<file path="config.mk">
export PLATFORM = asap7
export DESIGN_NAME = mul_op_sequencer
export DESIGN_NICKNAME = d
export VERILOG_FILES = /design/src/rtl/mul_op_sequencer.sv
export SDC_FILE = /design/constraint.sdc
export NUM_CORES = 1
export LEC_CHECK = 0
export ABC_AREA = 1
export BUFFER_PORTS_ARGS = -buffer_cell BUFx2_ASAP7_75t_R
export CORE_UTILIZATION = 60
export CORNER = BC
export CTS_BUF_LIST = BUFx4_ASAP7_75t_R BUFx8_ASAP7_75t_R BUFx16f_ASAP7_75t_R
export CTS_CLUSTER_DIAMETER = 5
export DETAILED_ROUTE_END_ITERATION = 16
export GPL_ROUTABILITY_DRIVEN = 0
export GPL_TIMING_DRIVEN = 0
export HOLD_SLACK_MARGIN = 10.0
export PLACE_DENSITY = 0.82
export SYNTH_ARGS = -nofsm -noshare
export SYNTH_HDL_FRONTEND = slang
export SYNTH_SLANG_ARGS = --single-unit
</file>
<file path="constraint.sdc">
# times in ps, capacitances in fF
create_clock -name clk -period 263 [get_ports clk]
set_input_delay 26.3 -clock clk [delete_from_list [all_inputs] [get_ports clk]]
set_output_delay 26.3 -clock clk [all_outputs]
set_load 2 [all_outputs]
</file>
<file path="src/rtl/mul_op_sequencer.sv">
// mul_op_sequencer: buffers operand pairs in a small FIFO and feeds them, one pair at a
// time, to an external sequential multiplier over a shared 16-bit operand bus.
// The result is held in a single-entry output register until the consumer accepts it.
//
// Handshakes: a transfer happens on a clock edge where valid && ready are both high;
// a source holds its payload stable while valid is high and ready is low, and
// in_ready never depends on the same-cycle pop.
//
// Optional feature: define MUL_SEQ_TIMEOUT_EN to abort a multiplication that does not
// complete within TIMEOUT_CYC WAIT cycles. The abort delivers 16'hFFFF with out_err=1.
// Without the macro WAIT holds until mul_done and out_err is tied to 0.
module mul_op_sequencer #(
    parameter int FIFO_DEPTH  = 4,
    parameter int TIMEOUT_CYC = 255
) (
    input  logic        clk,
    input  logic        rst_n,
    input  logic        in_valid,
    input  logic [15:0] in_a,
    input  logic [15:0] in_b,
    output logic        in_ready,
    output logic [15:0] mul_data,
    output logic        mul_start,
    input  logic        mul_done,
    input  logic [15:0] mul_product,
    output logic        out_valid,
    output logic [15:0] out_product,
    output logic        out_err,
    input  logic        out_ready,
    output logic [1:0]  o_dbg_state
);

    localparam int AW = (FIFO_DEPTH > 1) ? $clog2(FIFO_DEPTH) : 1;
    localparam logic [AW:0] DEPTH_C = (AW + 1)'(FIFO_DEPTH);

    typedef enum logic [1:0] {
        S_IDLE   = 2'd0,
        S_LOAD_A = 2'd1,
        S_LOAD_B = 2'd2,
        S_WAIT   = 2'd3
    } state_t;

    state_t        r_state;
    state_t        w_next_state;
    logic [31:0]   r_mem [FIFO_DEPTH];
    logic [AW-1:0] r_wr_ptr;
    logic [AW-1:0] r_rd_ptr;
    logic [AW:0]   r_count;
    logic [15:0]   r_op_a;
    logic [15:0]   r_op_b;
    logic          r_out_valid;
    logic [15:0]   r_out_product;
    logic          w_push;
    logic          w_pop;
    logic          w_done;
    logic          w_tmo;

    // Pop only from registered occupancy, so a same-cycle push is never bypassed.
    assign in_ready    = (r_count != DEPTH_C);
    assign w_push      = in_valid && in_ready;
    assign w_pop       = (r_state == S_IDLE) && (r_count != '0) && !r_out_valid;
    assign w_done      = (r_state == S_WAIT) && mul_done;
    assign out_valid   = r_out_valid;
    assign out_product = r_out_product;
    assign o_dbg_state = r_state;

`ifdef MUL_SEQ_TIMEOUT_EN
    logic [7:0] r_tmo_cnt;
    logic       r_out_err;

    // Abort fires on the WAIT cycle in which the count reaches TIMEOUT_CYC.
    assign w_tmo   = (r_state == S_WAIT) && !mul_done && (r_tmo_cnt == 8'(TIMEOUT_CYC - 1));
    assign out_err = r_out_err;

    // Timeout counter: cleared entering WAIT, counts WAIT cycles without completion.
    always_ff @(posedge clk or negedge rst_n) begin
        if (!rst_n) begin
            r_tmo_cnt <= '0;
        end else if (r_state == S_LOAD_B) begin
            r_tmo_cnt <= '0;
        end else if ((r_state == S_WAIT) && !mul_done) begin
            r_tmo_cnt <= r_tmo_cnt + 8'd1;
        end
    end

    // Error flag travels with the captured result.
    always_ff @(posedge clk or negedge rst_n) begin
        if (!rst_n) begin
            r_out_err <= 1'b0;
        end else if (w_done) begin
            r_out_err <= 1'b0;
        end else if (w_tmo) begin
            r_out_err <= 1'b1;
        end
    end
`else
    assign w_tmo   = 1'b0;
    assign out_err = 1'b0;
`endif

    // FIFO storage: payload only, no reset needed.
    always_ff @(posedge clk) begin
        if (w_push) begin
            r_mem[r_wr_ptr] <= {in_a, in_b};
        end
    end

    // FIFO pointers and occupancy; pointers wrap naturally at the power-of-two depth.
    always_ff @(posedge clk or negedge rst_n) begin
        if (!rst_n) begin
            r_wr_ptr <= '0;
            r_rd_ptr <= '0;
            r_count  <= '0;
        end else begin
            if (w_push) r_wr_ptr <= r_wr_ptr + AW'(1);
            if (w_pop)  r_rd_ptr <= r_rd_ptr + AW'(1);
            case ({w_push, w_pop})
                2'b10:   r_count <= r_count + (AW + 1)'(1);
                2'b01:   r_count <= r_count - (AW + 1)'(1);
                default: r_count <= r_count;
            endcase
        end
    end

    // Operand registers capture the head pair on the launch edge.
    always_ff @(posedge clk or negedge rst_n) begin
        if (!rst_n) begin
            r_op_a <= '0;
            r_op_b <= '0;
        end else if (w_pop) begin
            r_op_a <= r_mem[r_rd_ptr][31:16];
            r_op_b <= r_mem[r_rd_ptr][15:0];
        end
    end

    // Sequencer state register.
    always_ff @(posedge clk or negedge rst_n) begin
        if (!rst_n) begin
            r_state <= S_IDLE;
        end else begin
            r_state <= w_next_state;
        end
    end

    // Next state and multiplier-side outputs; mul_done only matters in WAIT.
    always_comb begin
        w_next_state = r_state;
        mul_data     = '0;
        mul_start    = 1'b0;
        case (r_state)
            S_IDLE: begin
                if (w_pop) w_next_state = S_LOAD_A;
            end
            S_LOAD_A: begin
                mul_data     = r_op_a;
                mul_start    = 1'b1;
                w_next_state = S_LOAD_B;
            end
            S_LOAD_B: begin
                mul_data     = r_op_b;
                w_next_state = S_WAIT;
            end
            S_WAIT: begin
                mul_data = r_op_b;
                if (mul_done || w_tmo) w_next_state = S_IDLE;
            end
            default: w_next_state = S_IDLE;
        endcase
    end

    // Result register: filled on completion or abort, emptied by the consumer.
    always_ff @(posedge clk or negedge rst_n) begin
        if (!rst_n) begin
            r_out_valid   <= 1'b0;
            r_out_product <= '0;
        end else if (w_done) begin
            r_out_valid   <= 1'b1;
            r_out_product <= mul_product;
        end else if (w_tmo) begin
            r_out_valid   <= 1'b1;
            r_out_product <= 16'hFFFF;
        end else if (r_out_valid && out_ready) begin
            r_out_valid   <= 1'b0;
        end
    end

endmodule
</file>
==> flow_summary.toml <==
[status]
status = "finished clean"

[clocking]
cts_tree = "built"
clock_path_buffers = 2
cts_buffers = 17
h-tree-depth = 4
clk_pin_slew_ps = 12
clk_latency_ps = 79
cts_root_buf = "BUFx4"
clock_sinks = 186

[drt]
antenna_left = 0
vias = 10330
drcViolationCount = 0
viasPerCell = 6.714
routed_wl_um = 3128
first_iter_violations = 173
firstDrtPassIters = 4
wl_per_cell_um = 2.032

[critical_path]
start_kind = "flip-flop"
worstPathCellList = "INVx1, NOR2x2, BUFx2, AO22x1, BUFx2"
required_ps = 237
arrival_ps = 231
timing_worst_setup_path_type = "flip-flop to output pin"
cpLargestDelayFamily = "buffers and inverters"
regToRegSetupSlack_ps = 33
path_common_cell = "BUFx2"
cp_slowest_stage_delay_ps = 44
crit_slowest_cell = "DFFASRHQNx1"
worstSetupEndpointType = "output pin"
path_max_fanout = 10
critical_path_buf_inv_count = 3

[synth]
synthCells = 981
async_reset_ff_share_pct = 31.18
netlist_top_cells_area = "DFFHQNx1 (29%), DFFASRHQNx1 (17%), OAI21x1 (15%), NAND2x1 (9.1%), AO21x1 (7.7%)"
synth.most_common_cell = "OAI21x1"
synth.avg_cell_area_um2 = 0.1324
synth_warnings = 1
netlist.top_cell.by_area = "DFFHQNx1"
synth_top_area_share_pct = 28.74
synth_commonest_cells = "OAI21x1 (163), INVx1 (159), NAND2x1 (135)"
synthesis.area_um2 = 129.8
synth_cell_types = 20
seq_area_frac_synth_pct = 45.68
synthFlopType = "DFFHQNx1"
synth-seq-cells = 186

[die]
fp-row-count = 54
pin_count = 91
initial_core_util_pct = 60.86
coreArea_um2 = 213.4
dieArea_um2 = 279.3
die_h_um = 16.71
die_w_um = 16.71

[hold_path]
hp-class = "input pin to flip-flop"

[global_route]
grt_pass1_wl_um = 4735
grt_overflow = 0
track_usage_pct = 13.11
grt_max_degree = 59
first_global_vias = 9557

[sta]
hold_viol_final = 0
fmax_ghz = 3.881
slew_viol_final = 0
slew_headroom_pct = 31.71
setup_viol_count_final = 0
skew_ps = 5.690
period_minus_slack_ps = 257.7
min_period_over_period_pct = 97.98
worstMarginPinSlew_ps = 218.5

[placed_design]
place_hpwl_um = 1870
portBuffers = 89
dp_cells = 1235

[power_and_ir_drop]
vdd_drop_max_mv = 12.67
p_leak_nw = 88.68
p_per_area_nw_per_um2 = 40540

[cells_and_area]
syn_to_final_growth_pct = 29.88
final_cells = 1539
final_nets = 1471
fillers = 942
drive_above_1_share_pct = 37.39
fin_util_pct = 79.04
antenna_cells = 0

[flow_run]
drv_cap = 0
-- power by group --
part | internal [mW] | total [mW] | switching [mW]
combinational | 1.51 | 3.46 | 1.94
sequential | 1.98 | 2.25 | 0.267
clock | 0.663 | 1.13 | 0.469
-- worst reg2reg max path, stage by stage, from the launching register on --
cell	delay [ps]
DFFASRHQNx1	59
NAND3x1	29
INVx1	12
NOR2x1	35
BUFx2	45
OAI21x1	22
NAND2x1	11
-- layout make-up --
class	count	area [um2]	area share [%]
Buffer	66	5.555	3.294
Clock buffer	19	5.657	3.354
Clock inverter	13	1.064	0.6311
Inverter	159	6.955	4.124
Multi-Input combinational cell	568	58.01	34.40
Sequential cell	186	59.31	35.17
Tap cell	108	3.149	1.867
Tie cell	59	2.581	1.530
Timing Repair Buffer	361	26.36	15.63
-- kinds of logic after synthesis --
group | synth area share [%]
DFF | 45.68
buffers and inverters | 9.623
AOI/OAI and AO/OA | 32.17
xor gates and xnor gates | 0.7411
and+or+nand+nor | 11.72
other | 0.06737
-- cell usage in the layout, fill, tap and decap left out, types with 5 or more instances in the layout --
| master | Yosys | final |
|---|---|---|
| AOI21x1 | 34 | 34 |
| OAI21x1 | 163 | 163 |
| INVx1 | 159 | 160 |
| INVx4 | 0 | 5 |
| NAND2x1 | 135 | 135 |
| BUFx2 | 44 | 401 |
| NOR2x1 | 27 | 26 |
| AO22x1 | 16 | 16 |
| BUFx16f | 0 | 17 |
| BUFx6f | 7 | 7 |
| DFFASRHQNx1 | 58 | 58 |
| OA21x2 | 65 | 65 |
| XOR2x2 | 5 | 5 |
| AO21x1 | 115 | 115 |
| BUFx3 | 15 | 19 |
| TIEHIx1 | 1 | 58 |
| DFFHQNx1 | 128 | 128 |
-- timing repair --
action,4_1_cts,5_1_grt
endpoints found under the hold margin,209,10
hold buffers,254,15
setup buffers,1,2
gates resized for setup,0,2
endpoints found under the setup margin,8,8
gates cloned,0,0
-- per-stage QoR --
stage	hold WS [ps]	setup TNS [ps]	worst slack [ps]	total power, mW	area (um2)
finish	10.16	0	5.301	6.836	168.6
global route	10.29	-3.895	-2.073	7.029	168.6
CTS	-5.149	0	3.441	6.740	167.3
detailed placement	41.15	0	48.74	5.375	142.0
global placement	41.01	0	48.86	5.334	142.0
floorplan	9.397	0	68.52	4.905	132.3
-- final timing paths --
| path | end | cells after the start | from |
|---|---|---|---|
| setup / recovery | mul_data[10] | 5 | o_dbg_state[1]$_DFFE_PN0P_ |
| hold / removal | r_mem[2][19]$_DFFE_PP_ | 7 | in_a[3] |
| setup reg to reg | r_op_a[1]$_DFFE_PN0P_ | 6 | r_count[1]$_DFFE_PN0P_ |
| hold reg to reg | r_mem[3][31]$_DFFE_PP_ | 2 | r_mem[3][31]$_DFFE_PP_ |
| max in group asynchronous | r_wr_ptr[0]$_DFFE_PN0P_ | 4 | rst_n |
| min in group asynchronous | out_product[15]$_DFFE_PN0P_ | 4 | rst_n |
-- sequential cells by signal, indices dropped and copies added (netlist names) --
register	cells
r_mem	128
out_valid	1
r_op_a	16
r_count	3
o_dbg_state	2
r_op_b	16
r_rd_ptr	2
r_wr_ptr	2
out_product	16
-- per-layer routing --
layer  vias to the layer above  track usage, %  share of wire (%)  wire (um)
M1                        3953               -                  -          -
M2                        5510           29.92                 32       1008
M3                         800           28.18                 52       1631
M4                          70           2.876                 13        409
M5                           0           2.603                2.5         78
M6                           0               0                  0          0
M7                           -               0                  0          0
(Power assumes the default switching activity.)
